File: src/rtl/mem_port_arbiter.sv
// Shares one 64-bit memory port between instruction fetch and data access.
// One outstanding transaction; data side has priority, bounded by a streak limit.
module mem_port_arbiter #(
  parameter int ADDR_W     = 64,
  parameter int DATA_W     = 64,
  parameter int MTYPE_W    = 3,
  parameter int STREAK_MAX = 4
) (
  input  logic               clk,
  input  logic               reset,
  input  logic               if_req,
  input  logic [ADDR_W-1:0]  if_addr,
  output logic               if_gnt,
  output logic               if_rvalid,
  output logic [31:0]        if_rdata,
  input  logic               dm_req,
  input  logic               dm_we,
  input  logic [ADDR_W-1:0]  dm_addr,
  input  logic [DATA_W-1:0]  dm_wdata,
  input  logic [MTYPE_W-1:0] dm_type,
  output logic               dm_gnt,
  output logic               dm_rvalid,
  output logic [DATA_W-1:0]  dm_rdata,
  output logic               mem_req,
  output logic               mem_we,
  output logic [ADDR_W-1:0]  mem_addr,
  output logic [DATA_W-1:0]  mem_wdata,
  output logic [MTYPE_W-1:0] mem_type,
  input  logic               mem_ready,
  input  logic [DATA_W-1:0]  mem_rdata
);

  typedef enum logic [1:0] {IDLE, BUSY_I, BUSY_D} state_t;

  localparam int STREAK_W = 4;
  // Fetches are issued as word, unsigned (funct3-style LWU encoding).
  localparam logic [MTYPE_W-1:0] IF_TYPE = MTYPE_W'(3'b110);

  state_t              state, state_next;
  logic [STREAK_W-1:0] streak;

  // NOTE: all state below uses non-blocking assignments so every register
  // samples pre-edge values regardless of process ordering.
  always_ff @(posedge clk or negedge reset) begin
    if (!reset) state <= IDLE;
    else        state <= state_next;
  end

  // NOTE: every output of this block gets a default first, so no path
  // through the case can leave a signal unassigned and infer a latch.
  always_comb begin
    state_next = state;
    dm_gnt     = 1'b0;
    if_gnt     = 1'b0;
    unique case (state)
      IDLE: begin
        if (dm_req && (!if_req || streak < STREAK_W'(STREAK_MAX))) begin
          dm_gnt     = 1'b1;
          state_next = BUSY_D;
        end else if (if_req) begin
          if_gnt     = 1'b1;
          state_next = BUSY_I;
        end
      end
      BUSY_I, BUSY_D: begin
        if (mem_ready) state_next = IDLE;
      end
      default: state_next = IDLE;
    endcase
  end

  // Data-side grants only count against fetch while fetch is actually waiting.
  always_ff @(posedge clk or negedge reset) begin
    if (!reset) begin
      streak <= '0;
    end else if (!if_req || if_gnt) begin
      streak <= '0;
    end else if (dm_gnt && streak < STREAK_W'(STREAK_MAX)) begin
      streak <= streak + 1'b1;
    end
  end

  // NOTE: the datapath registers are reset too, because every output must
  // read 0 during reset and a pending response must not survive it.
  always_ff @(posedge clk or negedge reset) begin
    if (!reset) begin
      mem_req   <= 1'b0;
      mem_we    <= 1'b0;
      mem_addr  <= '0;
      mem_wdata <= '0;
      mem_type  <= '0;
      if_rvalid <= 1'b0;
      if_rdata  <= '0;
      dm_rvalid <= 1'b0;
      dm_rdata  <= '0;
    end else begin
      if_rvalid <= 1'b0;
      dm_rvalid <= 1'b0;
      if (dm_gnt) begin
        mem_req   <= 1'b1;
        mem_we    <= dm_we;
        mem_addr  <= dm_addr;
        mem_wdata <= dm_wdata;
        mem_type  <= dm_type;
      end else if (if_gnt) begin
        mem_req   <= 1'b1;
        mem_we    <= 1'b0;
        mem_addr  <= if_addr;
        mem_wdata <= '0;
        mem_type  <= IF_TYPE;
      end
      // mem_* are left untouched while waiting so the memory sees a stable request.
      if (state == BUSY_I && mem_ready) begin
        mem_req   <= 1'b0;
        if_rvalid <= 1'b1;
        if_rdata  <= mem_addr[2] ? mem_rdata[63:32] : mem_rdata[31:0];
      end
      if (state == BUSY_D && mem_ready) begin
        mem_req   <= 1'b0;
        dm_rvalid <= 1'b1;
        dm_rdata  <= mem_we ? '0 : mem_rdata;
      end
    end
  end

endmodule

File: config.mk
export PLATFORM = asap7
export DESIGN_NAME = mem_port_arbiter
export DESIGN_NICKNAME = d
export VERILOG_FILES = /design/src/rtl/mem_port_arbiter.sv
export SDC_FILE = /design/constraint.sdc
export NUM_CORES = 1
export LEC_CHECK = 0
export ABC_CLOCK_PERIOD_IN_PS = 210
export BUFFER_PORTS_ARGS = -buffer_cell BUFx4_ASAP7_75t_R
export CAP_MARGIN = 20
export CORE_MARGIN = 2
export CORE_UTILIZATION = 50
export CORNER = BC
export CTS_BUF_LIST = BUFx8_ASAP7_75t_R
export DETAILED_ROUTE_END_ITERATION = 10
export GPL_TIMING_DRIVEN = 0
export PLACE_DENSITY = 0.88
export REMOVE_ABC_BUFFERS = 1
export SYNTH_ARGS = -nofsm -noshare
export SYNTH_HDL_FRONTEND = slang
export SYNTH_SLANG_ARGS = --single-unit
export TNS_END_PERCENT = 5
File: constraint.sdc
# times in ps, capacitances in fF
create_clock -name clk -period 210 [get_ports clk]
set_clock_uncertainty 5 [all_clocks]
set_input_delay 52.5 -clock clk [delete_from_list [all_inputs] [get_ports clk]]
set_output_delay 52.5 -clock clk [all_outputs]
set_load 0.5 [all_outputs]
# Yosys cells after proc, flatten, opt, wreduce, memory -nomap -nowiden
# Index checks and enable logic that the tools add are counted.
[op_classes]
add_sub_neg = 1
magnitude_cmp = 1
eq_ne = 4
n_mux = 27
reduce_logical = 13
[op_table]
columns = ["op", "n"]
rows = [
  ["64-bit 2-to-1 mux", 5],
  ["32-bit 2-to-1 mux", 1],
  ["1-bit 2-to-1 mux", 13],
  ["4-bit 2-to-1 mux", 2],
  ["2-bit 2-to-1 mux", 3],
  ["3-bit 2-to-1 mux", 2],
  ["4-bit by 1-bit adder with 4-bit output (second input constant)", 1],
  ["1-bit logical AND", 4],
  ["4-bit by 3-bit < comparator with 1-bit output (second input constant)", 1],
  ["2-bit case mux with 2 select lines", 1],
  ["2-bit nonzero test", 2],
  ["4-bit nonzero test", 1],
  ["3-bit != test (second input constant)", 1],
  ["2-bit by 1-bit equality test with 1-bit output (second input constant)", 1],
  ["2-bit equality test (second input constant)", 1],
  ["2-bit logical NOT", 1],
  ["1-bit logical OR", 2],
  ["2-bit != test (second input constant)", 1],
  ["2-bit AND reduction", 1],
  ["2-bit OR reduction", 1],
  ["1-bit logical NOT", 1],
]
[totals]
reg_bits = 237
output_inout_bits = 233

# Depth between registers and ports, before layout
# Gate-level depths: netlist of the first run.
[depth]
depth_word = 9
mapped_depth = 7

# Least setup slack after synthesis of the first run
# OpenSTA, ideal clock, no wires.
[synth_timing]
path_type = "reg2out"
start = "register state[0]"
end = "output dm_gnt"
arrival_ps = 148.1
required_ps = 152.5
slack_ps = 4.4
path_stages_with_launch = 6
path_buffers = 2
path_cell_list = "DFFASRHQNx1 NAND2x2 AO211x2 INVx3 BUFx12f BUFx12f"
[synth_between]
elab_chain_len = 2
[synth_lines]
columns = ["item", "line_no", "source"]
rows = [
  ["start: declaration", "39", "state_t state, state_next;"],
  ["start signal: assignment", "46", "else state <= state_next;"],
  ["2-bit logical NOT", "55", "unique case (state)"],
  ["1-bit 2-to-1 mux", "55", ""],
  ["end: declaration", "21", "output logic dm_gnt,"],
]
# No other way between the ends.

# Worst setup path after layout of the first run
[layout_timing]
start = "register state[1]"
end = "output dm_gnt"
# The elaborated chain is that of the path after synthesis.

==> flow_summary.ini, run 1 <==
[status]
outcome = finished, violations left
violations = setup timing

[die]
die-area_um2 = 492.8
fp.dieH_um = 22.20
rows = 66
start_util_pct = 51.22
ios = 498
coreArea_um2 = 323.3
dieWidth_um = 22.20

[clocking]
cts.clk_slew.worst_paths_ps = 13
clock_latency_ps = 63
clockBufferDepth = 3
cts_tree = done
cts_root_buffer = BUFx8
htree_levels = 1
clkSinkCount = 237
cts_inserted_buffers = 28

[placed_design]
post-place-ws_ps = -167.7
dp_hpwl_mm = 4.246
gp_congestion = 0.6121
placedCellCount = 1903
io_buffers = 497

[timing]
setup_slack_ps = -61.85
drv_slew = 0
fin_crit_sh_pct = 129.5
fmax_mhz = 3678
rsz0062_at_grt = true
min_period_ps = 271.9
slew-limit-headroom_pct = 40.64
setup_viol = 124
finalHoldViolCount = 0
worst_slew_pin_slew_ps = 189.9

[worst_hold_path]
min_path_cells = 2
hold_path.class = in2reg
min_from = dm_wdata[22]
whs_endpoint = mem_wdata[22]

[grt]
first_global_vias = 12970
grt_max_degree = 88
gr-total-overflow = 0
grt_pass1_wl_mm = 8.133
grtUsageTotal_pct = 13.54

[yosys]
post-synth-top-area-fraction_pct = 54.25
synth.avg_cell_area_um2 = 0.1510
syn-cell-area_um2 = 165.6
synth.yosys.warnings = 1
synth.area.top_cells = DFFASRHQNx1 54%, INVx1 7.2%, AOI21x1 6.8%, AOI22x1 5.8%, NAND2x1 5.2%
synth-seq-cells = 237
synth-main-ff-cell = DFFASRHQNx1
yosysTopAreaCell = DFFASRHQNx1
yosysSeqAreaShare_pct = 54.25
syn_inst = 1097
synth_cell_type_count = 29
async_flop_share_pct = 100.0

[final_layout]
fillers = 1380
ff_latch_area_um2 = 89.84
areaGrowthSynthToFinish_pct = 48.89
fin_cells = 2073
nets = 2187
layout-drive-gt1-share_pct = 38.23
n_antenna_cell = 0
multi_input_area_um2 = 55.99
final_cell_mix = 492 x BUFx4, 275 x INVx1, 237 x DFFASRHQNx1, 237 x TIEHIx1, 98 x NAND2x1
final_common_cell = BUFx4

[run]
maxCapViolations = 0

[detailed_routing]
vias_per_cell = 7.063
drt-initial-drc-count = 370
drt_pass1_iterations = 4
wirelength_mm = 5.987
wl_per_cell_um = 2.888
drc_errors = 0
ant_nets = 0
via_count = 14640

[worst_setup_path]
crit_chain = NAND2x2, AO211x2, INVx13, BUFx16f, BUFx16f, BUFx6f
crit_path_end_kind = output port
max_stage_delay_ps = 50
cp.arrival_ps = 214
crit_type = reg2out
r2r_setup_slack_ps = -23
worstPathMaxFanout = 3
critPathRequiredTime_ps = 153
critPathSlowestCell = DFFASRHQNx1
rr_worst_depth = 6
r2r-end = dm_rdata[11]
r2r_start = state[0]
cp_common_cell = BUFx16f
cp-start-kind = flip-flop

[power]
leakage_nw = 126.2
max-vdd-ir-drop_v = 0.009598
p_per_area_nw_per_um2 = 37530
state kept, by name (all words and copies together), names as in the netlist:
name and flops:
dm_rdata 64, dm_rvalid 1, if_rdata 32, if_rvalid 1, mem_addr 64, mem_req 1, mem_type 3, mem_wdata 64
mem_we 1, state 2, streak 4
report_power, final:
| group | switching (W) | internal, W |
|---|---|---|
| combinational | 0.00205 | 0.00251 |
| clock | 0.000627 | 0.000825 |
| sequential | 0.000455 | 0.00279 |
| total | 0.00313 | 0.00612 |
layer usage:
metal / GRT usage [%] / routed length [um]
M2: 25.66 / 1606
M3: 23.75 / 2549
M4: 11.53 / 1328
M5: 6.878 / 502
M6: 0 / 0
M7: 0 / 0
worst max-delay path, delay by kind of cell, from the launching register on:
kind,cells,cell delay [ps]
simple gates,1,16
compound gates,1,31
flops,1,50
buf+inv,4,48
cells in the mapped netlist, types with 2 or more instances:
library cell and number:
BUFx2 40, AND3x1 67, NAND2x1 98, DFFASRHQNx1 237, AOI22x1 66, INVx1 272, BUFx6f 3, AO22x2 6
BUFx3 14, BUFx4f 13, AOI21x1 96, OAI21x1 2, OR3x1 3, AO21x1 58, AO21x2 8, AO22x1 60
INVx2 2, BUFx12f 8, OA211x2 34
timing repair:
item                                   4_1_cts  5_1_grt
hold buffers                                34       24
resized for setup                           47       11
endpoints found under the hold margin       34       26
setup endpoints to repair                  235      190
setup buffers                               15       39
gates cloned                                 8        3
pin swaps                                   39        8
logic make-up (layout without fill, tap and decap cells):
| family | after synthesis | count (layout) | share of synthesized area [%] |
|---|---|---|---|
| simple gates | 172 | 172 | 9.129 |
| compound gates | 333 | 335 | 24.25 |
| flops | 237 | 237 | 54.25 |
| other cells | 1 | 237 | 0.02641 |
| buf+inv | 353 | 959 | 12.25 |
| xor+xnor | 1 | 1 | 0.09684 |
worst max path at each step:
stage	startpoint	end	depth (start not counted)	slack, ps
floorplan	state[0]	mem_req	3	-535
global placement	if_req	mem_req	4	-635
detailed placement	state[0]	dm_gnt	7	-168
CTS	state[0]	dm_gnt	7	-67
global route	state[1]	dm_gnt	6	-69
finish	state[1]	dm_gnt	6	-62
layout make-up:
type                            count  area share, %
Clock buffer                       38          2.696
Timing Repair inverter              4         0.1537
Timing Repair Buffer              631          26.89
Tap cell                          132          1.561
Sequential cell                   237          36.44
Multi-Input combinational cell    508          22.71
Clock inverter                     11         0.2247
Tie cell                          237          4.204
Inverter                          275          5.127
through the flow:
step | instance area (um2) | hold slack (ps) | setup TNS (ps) | util (%) | power (W)
after CTS | 241.4 | 0.0006453 | -1603 | 74.66 | 0.009040
final | 246.6 | 2.280 | -1488 | 76.26 | 0.009253
after detailed placement | 228.0 | 33.37 | -20670 | 70.51 | 0.007470
after global routing | 246.6 | 0.08236 | -1779 | 76.26 | 0.009522
after floorplan | 167.7 | 30.60 | -78150 | - | 0.004847
after global placement | 222.3 | 33.26 | -103296 | 68.76 | 0.006598
(Power assumes the default switching activity.)
==> inputs of run 2 (changes only) <==
--- a/config.mk
+++ b/config.mk
@@ -14,8 +14,7 @@
 export CTS_BUF_LIST = BUFx8_ASAP7_75t_R
 export DETAILED_ROUTE_END_ITERATION = 10
 export GPL_TIMING_DRIVEN = 0
-export PLACE_DENSITY = 0.88
-export REMOVE_ABC_BUFFERS = 1
+export PLACE_DENSITY = 0.81
 export SYNTH_ARGS = -nofsm -noshare
 export SYNTH_HDL_FRONTEND = slang
 export SYNTH_SLANG_ARGS = --single-unit
==> flow_summary.ini, run 2 (same netlist as run 1, synthesis figures left out) <==
[status]
outcome = finished, violations left
violations = setup timing

[final_layout]
areaGrowthSynthToFinish_pct = 46.58
final_common_cell = BUFx4
top_regs = dm_rdata: 64 flops, mem_addr: 64 flops, mem_wdata: 64 flops
layout-drive-gt1-share_pct = 37.76
nets = 2181
final_cell_area_um2 = 242.8
n_antenna_cell = 0
fin_cells = 2068
final_cell_mix = 492 x BUFx4, 278 x INVx1, 237 x DFFASRHQNx1, 237 x TIEHIx1, 98 x NAND2x1

[timing]
fmax_mhz = 4082
finalHoldViolCount = 0
fin_tns_setup_ps = -62.30
fin_crit_sh_pct = 116.6
setup_viol = 3
min_period_ps = 245.0
setup_slack_ps = -34.96
slew-limit-headroom_pct = 6.758
worst_slew_pin_slew_ps = 298.4
rsz0062_at_grt = true
drv_slew = 0

[power]
max-vdd-ir-drop_v = 0.009781
switchingPower_w = 0.003005
power.internal_w = 0.005976
clkPwrFrac_pct = 15.7
p_per_area_nw_per_um2 = 37000
combPwrFrac_pct = 48.5
power_frac_seq_pct = 35.8
leakage_nw = 120.1
switching_share_pct = 33.46

[placed_design]
dp_hpwl_mm = 4.411
io_buffers = 497
gp_congestion = 0.6136
placedCellCount = 1964
place_area_um2 = 231.2

[grt]
grt_max_degree = 88
grt_pass1_wl_mm = 7.840
gr-total-overflow = 0
first_global_vias = 12920
grtUsageTotal_pct = 12.99

[detailed_routing]
wirelength_mm = 5.489
drt_pass1_iterations = 4
drt-initial-drc-count = 301
vias_per_cell = 6.637
via_count = 13730
wl_per_cell_um = 2.654
ant_nets = 0
drc_errors = 0

[run]
maxCapViolations = 0

[clocking]
cts.clk_slew.worst_paths_ps = 12
htree_levels = 1
cts_root_buffer = BUFx8
cts_tree = done
clockBufferDepth = 3
cts_inserted_buffers = 27
clkSinkCount = 237
clock_latency_ps = 64

[die]
dieWidth_um = 22.20
rows = 66
fp.dieH_um = 22.20
coreArea_um2 = 323.3
ios = 498
die-area_um2 = 492.8
start_util_pct = 51.22

[worst_setup_path]
rr_worst_depth = 8
crit_type = reg2out
worstPathMaxFanout = 3
cp-start-kind = flip-flop
cp.arrival_ps = 187
critPathRequiredTime_ps = 153
crit_path_end_kind = output port

[worst_hold_path]
hold_path.class = in2async
## run 2: cell count changes in the layout (fill, tap and decap cells not counted), sizes merged
cell / previous run / this run
INV: 290 / 288
AO21: 67 / 66
AO211: 2 / 1
BUF: 669 / 668
## run 2: power groups by stage
stage               combinational [W]  clock (W)  sequential, W
finish                        0.00436    0.00141        0.00322
global route                  0.00456    0.00146        0.00325
CTS                           0.00436    0.00141        0.00321
detailed placement            0.00426          0        0.00325
global placement              0.00421          0        0.00325
floorplan                     0.00224          0        0.00319
## run 2: repair_timing
item	4_1_cts	5_1_grt
pin swaps	3	4
setup buffers	7	8
hold buffers	40	3
resized for setup	24	9
gates cloned	0	0
setup endpoints to repair	4	89
hold endpoints to repair	54	3
## run 2: final timing paths
kind | start | endpoint | slack, ps
max | streak[2] | if_gnt | -35
min | reset | if_rvalid | 0.4
max reg2reg | state[0] | dm_rdata[15] | 5
min reg2reg | mem_addr[14] | mem_addr[14] | 34
max in group asynchronous | reset | mem_addr[48] | 47
min in group clk | dm_wdata[54] | mem_wdata[54] | 2
## run 2: stage by stage
step | setup slack (ps) | hold slack (ps) | total power (W) | util [%]
after floorplan | 4.362 | 30.60 | 0.005438 | -
after global placement | -29.70 | 33.35 | 0.007463 | 71.29
after detailed placement | -29.46 | 33.28 | 0.007504 | 71.50
after CTS | -39.68 | 0.2351 | 0.008977 | 74.89
after global routing | -40.21 | 0.07119 | 0.009280 | 75.08
final | -34.96 | 0.4103 | 0.008981 | 75.08
## run 2: routing by layer
metal	wire (um)	GRT usage (%)	up-vias
M1	-	-	4929
M2	1588	25.16	7134
M3	2224	22.41	1334
M4	1086	9.806	325
M5	589	7.781	4
M6	1	0	0
M7	0	0	-
## run 2: layout make-up
| class | instances | area (um2) |
|---|---|---|
| buffer | 75 | 7.873 |
| clock buffer | 36 | 6.299 |
| clock inverter | 13 | 0.6853 |
| fill | 1590 | 80.57 |
| inverter | 275 | 12.22 |
| multi-input combinational | 506 | 55.45 |
| sequential | 237 | 89.84 |
| tap | 132 | 3.849 |
| tie | 237 | 10.37 |
| timing repair buffer | 557 | 56.18 |
## run 2: critical path, stage by stage (launching register included)
cell         delay [ps]
DFFASRHQNx1          51
AND3x1               22
INVx1                10
AND4x1               25
BUFx4f               14
==> inputs of run 3 (changes only) <==
--- a/config.mk
+++ b/config.mk
@@ -5,6 +5,7 @@
 export SDC_FILE = /design/constraint.sdc
 export NUM_CORES = 1
 export LEC_CHECK = 0
+export ABC_AREA = 1
 export ABC_CLOCK_PERIOD_IN_PS = 210
 export BUFFER_PORTS_ARGS = -buffer_cell BUFx4_ASAP7_75t_R
 export CAP_MARGIN = 20
@@ -14,7 +15,7 @@
 export CTS_BUF_LIST = BUFx8_ASAP7_75t_R
 export DETAILED_ROUTE_END_ITERATION = 10
 export GPL_TIMING_DRIVEN = 0
-export PLACE_DENSITY = 0.81
+export PLACE_DENSITY = 0.8
 export SYNTH_ARGS = -nofsm -noshare
 export SYNTH_HDL_FRONTEND = slang
 export SYNTH_SLANG_ARGS = --single-unit
==> flow_summary.ini, run 3 <==
[final_layout]
final_cell_area_um2 = 269.9
areaGrowthSynthToFinish_pct = 44.67
ff_latch_area_um2 = 89.84
multi_input_area_um2 = 73.86
final_cell_mix = 494 x BUFx4, 374 x INVx1, 237 x DFFASRHQNx1, 237 x TIEHIx1, 194 x AO21x1
fillers = 1882
final_common_cell = BUFx4
nets = 2560
layout-drive-gt1-share_pct = 34.80
n_antenna_cell = 0
top_regs = dm_rdata: 64 flops, mem_addr: 64 flops, mem_wdata: 64 flops

[die]
die-area_um2 = 543.7
fp.dieH_um = 23.32
start_util_pct = 51.35
rows = 70
dieWidth_um = 23.32
ios = 498
coreArea_um2 = 363.3

[power]
max-vdd-ir-drop_v = 0.01086
p_per_area_nw_per_um2 = 37690
leakage_nw = 139.6

[detailed_routing]
ant_nets = 0
wl_per_cell_um = 2.407
via_count = 15460
wirelength_mm = 5.912
drt_pass1_iterations = 4
vias_per_cell = 6.296
drt-initial-drc-count = 291
drc_errors = 0

[timing]
setup_slack_ps = -37.02
fmax_mhz = 4048
worst_slew_pin_slew_ps = 231.2
finalHoldViolCount = 0
fin_tns_setup_ps = -73.65
setup_viol = 2
rsz0062_at_grt = true
min_period_ps = 247.0
fin_hold_ws_ps = 2.417
drv_slew = 0
slew-limit-headroom_pct = 27.73
fin_crit_sh_pct = 117.6

[worst_hold_path]
hold_path.class = in2reg

[worst_setup_path]
critPathBufInv = 3
cp_common_cell = NAND2x2
worstPathMaxFanout = 3
crit_family = flip-flops
critPathSlowestCell = DFFASRHQNx1
crit_chain = NAND2x2, INVx3, BUFx6f, NAND2x2, NOR2x1, BUFx4f
crit_path_end_kind = output port
cp.arrival_ps = 190
cp-start-kind = flip-flop
max_stage_delay_ps = 49
critPathRequiredTime_ps = 153
crit_type = reg2out

[clocking]
cts_tree = done
cts_inserted_buffers = 28
htree_levels = 1
cts.clk_slew.worst_paths_ps = 12
clockBufferDepth = 3
clock_latency_ps = 64
clkSinkCount = 237
cts_root_buffer = BUFx8

[yosys]
yosysMostFrequentCell = INVx1
synth-main-ff-cell = DFFASRHQNx1
synth_common_cells = 367 x INVx1, 237 x DFFASRHQNx1, 194 x AO21x1, 136 x NOR2x1, 73 x NAND2x1
async_flop_share_pct = 100.0
synth-seq-cells = 237
yosysSeqAreaShare_pct = 48.15
synth_cell_type_count = 21
syn_inst = 1437
post-synth-top-area-fraction_pct = 48.15
syn-cell-area_um2 = 186.6
synth.avg_cell_area_um2 = 0.1298
synth.area.top_cells = DFFASRHQNx1 48%, AO21x1 9.1%, INVx1 8.6%, NOR2x1 6.4%, NAND3x1 5.5%
yosysTopAreaCell = DFFASRHQNx1
synth.yosys.warnings = 1

[grt]
grt_pass1_wl_mm = 8.546
first_global_vias = 14670
gr-total-overflow = 0
grtUsageTotal_pct = 12.64
grt_max_degree = 81

[status]
violations = setup timing
outcome = finished, violations left

[placed_design]
gp_congestion = 0.6043
dp_hpwl_mm = 4.743
place_area_um2 = 252.7
io_buffers = 497

[run]
maxCapViolations = 0
## run 3: cell types whose count changed after synthesis, sizes merged, moves of 12 or more
cell / delta
AO22: -66
OA211: -33
OAI21: +66
AND2: +64
BUF: +12
NAND2: -25
AO21: +128
AOI22: -66
NAND3: +64
NOR2: +135
AOI21: -30
INV: +94
## run 3: through the flow
step                std cells  power, W  utilization, %  setup slack (ps)
finish                   2456   0.01017           74.29            -37.02
global route             2456   0.01054           74.29            -45.64
CTS                      2411   0.01000           72.89            -40.96
detailed placement       2313  0.008397           69.55            -49.72
global placement         2310  0.008347           69.28            -48.61
floorplan                1673  0.006304               -             5.434
## run 3: power by group
| part | internal, W | switching [W] | leakage, nW |
|---|---|---|---|
| Sequential | 0.00273 | 0.000330 | 27.2 |
| Combinational | 0.00294 | 0.00273 | 106 |
| Clock | 0.000827 | 0.000619 | 6.09 |
| Total | 0.00649 | 0.00368 | 140 |
## run 3: kinds of logic after synthesis
| logic type | share of synthesized area (%) |
|---|---|
| simple gates | 21.52 |
| xor+xnor | 0.08596 |
| other cells | 0.02344 |
| buf+inv | 12.36 |
| flops | 48.15 |
| compound gates | 17.86 |
## run 3: final cells by class
class | count | share of cell area [%]
clock buffers | 38 | 2.463
well taps | 140 | 1.512
multi-input cells | 740 | 27.36
clock inverters | 13 | 0.2431
repair buffers | 595 | 22.03
flip-flops and latches | 237 | 33.28
tie cells | 237 | 3.841
repair inverters | 1 | 0.02161
inverters | 369 | 6.028
plain buffers | 86 | 3.214
## run 3: worst register-to-register path, stage delays in order (launching register included)
cell and delay (ps):
DFFASRHQNx1 49, NAND2x2 18, INVx3 10, BUFx6f 14, BUFx3 22, BUFx3 31
NAND3x1 20, NAND2x1 10, AOI21x1 10
## run 3: metal layers
layer	global-route usage (%)	vias up	wire length (um)
M3	22.90	1264	2573
M2	24.86	8065	1750
M4	9.145	318	1118
M7	0	-	0
M6	0	0	0
M1	-	5815	-
M5	6.140	2	469
## run 3: repair_timing
item,4_1_cts,5_1_grt
hold buffers,35,33
endpoints found under the setup margin,86,172
cloned,1,3
pin swaps,4,3
hold endpoints to repair,55,33
gates resized for setup,53,41
setup buffers,14,11
## run 3: worst paths after layout
kind	startpoint	end	slack [ps]	cells past startpoint
max	state[1]	if_gnt	-37	6
min	dm_wdata[36]	mem_wdata[36]	2	2
max reg2reg	state[1]	mem_addr[29]	4	8
min reg2reg	mem_addr[40]	mem_addr[40]	43	3
max in group asynchronous	reset	if_rdata[8]	87	4
min in group asynchronous	reset	dm_rdata[12]	6	3
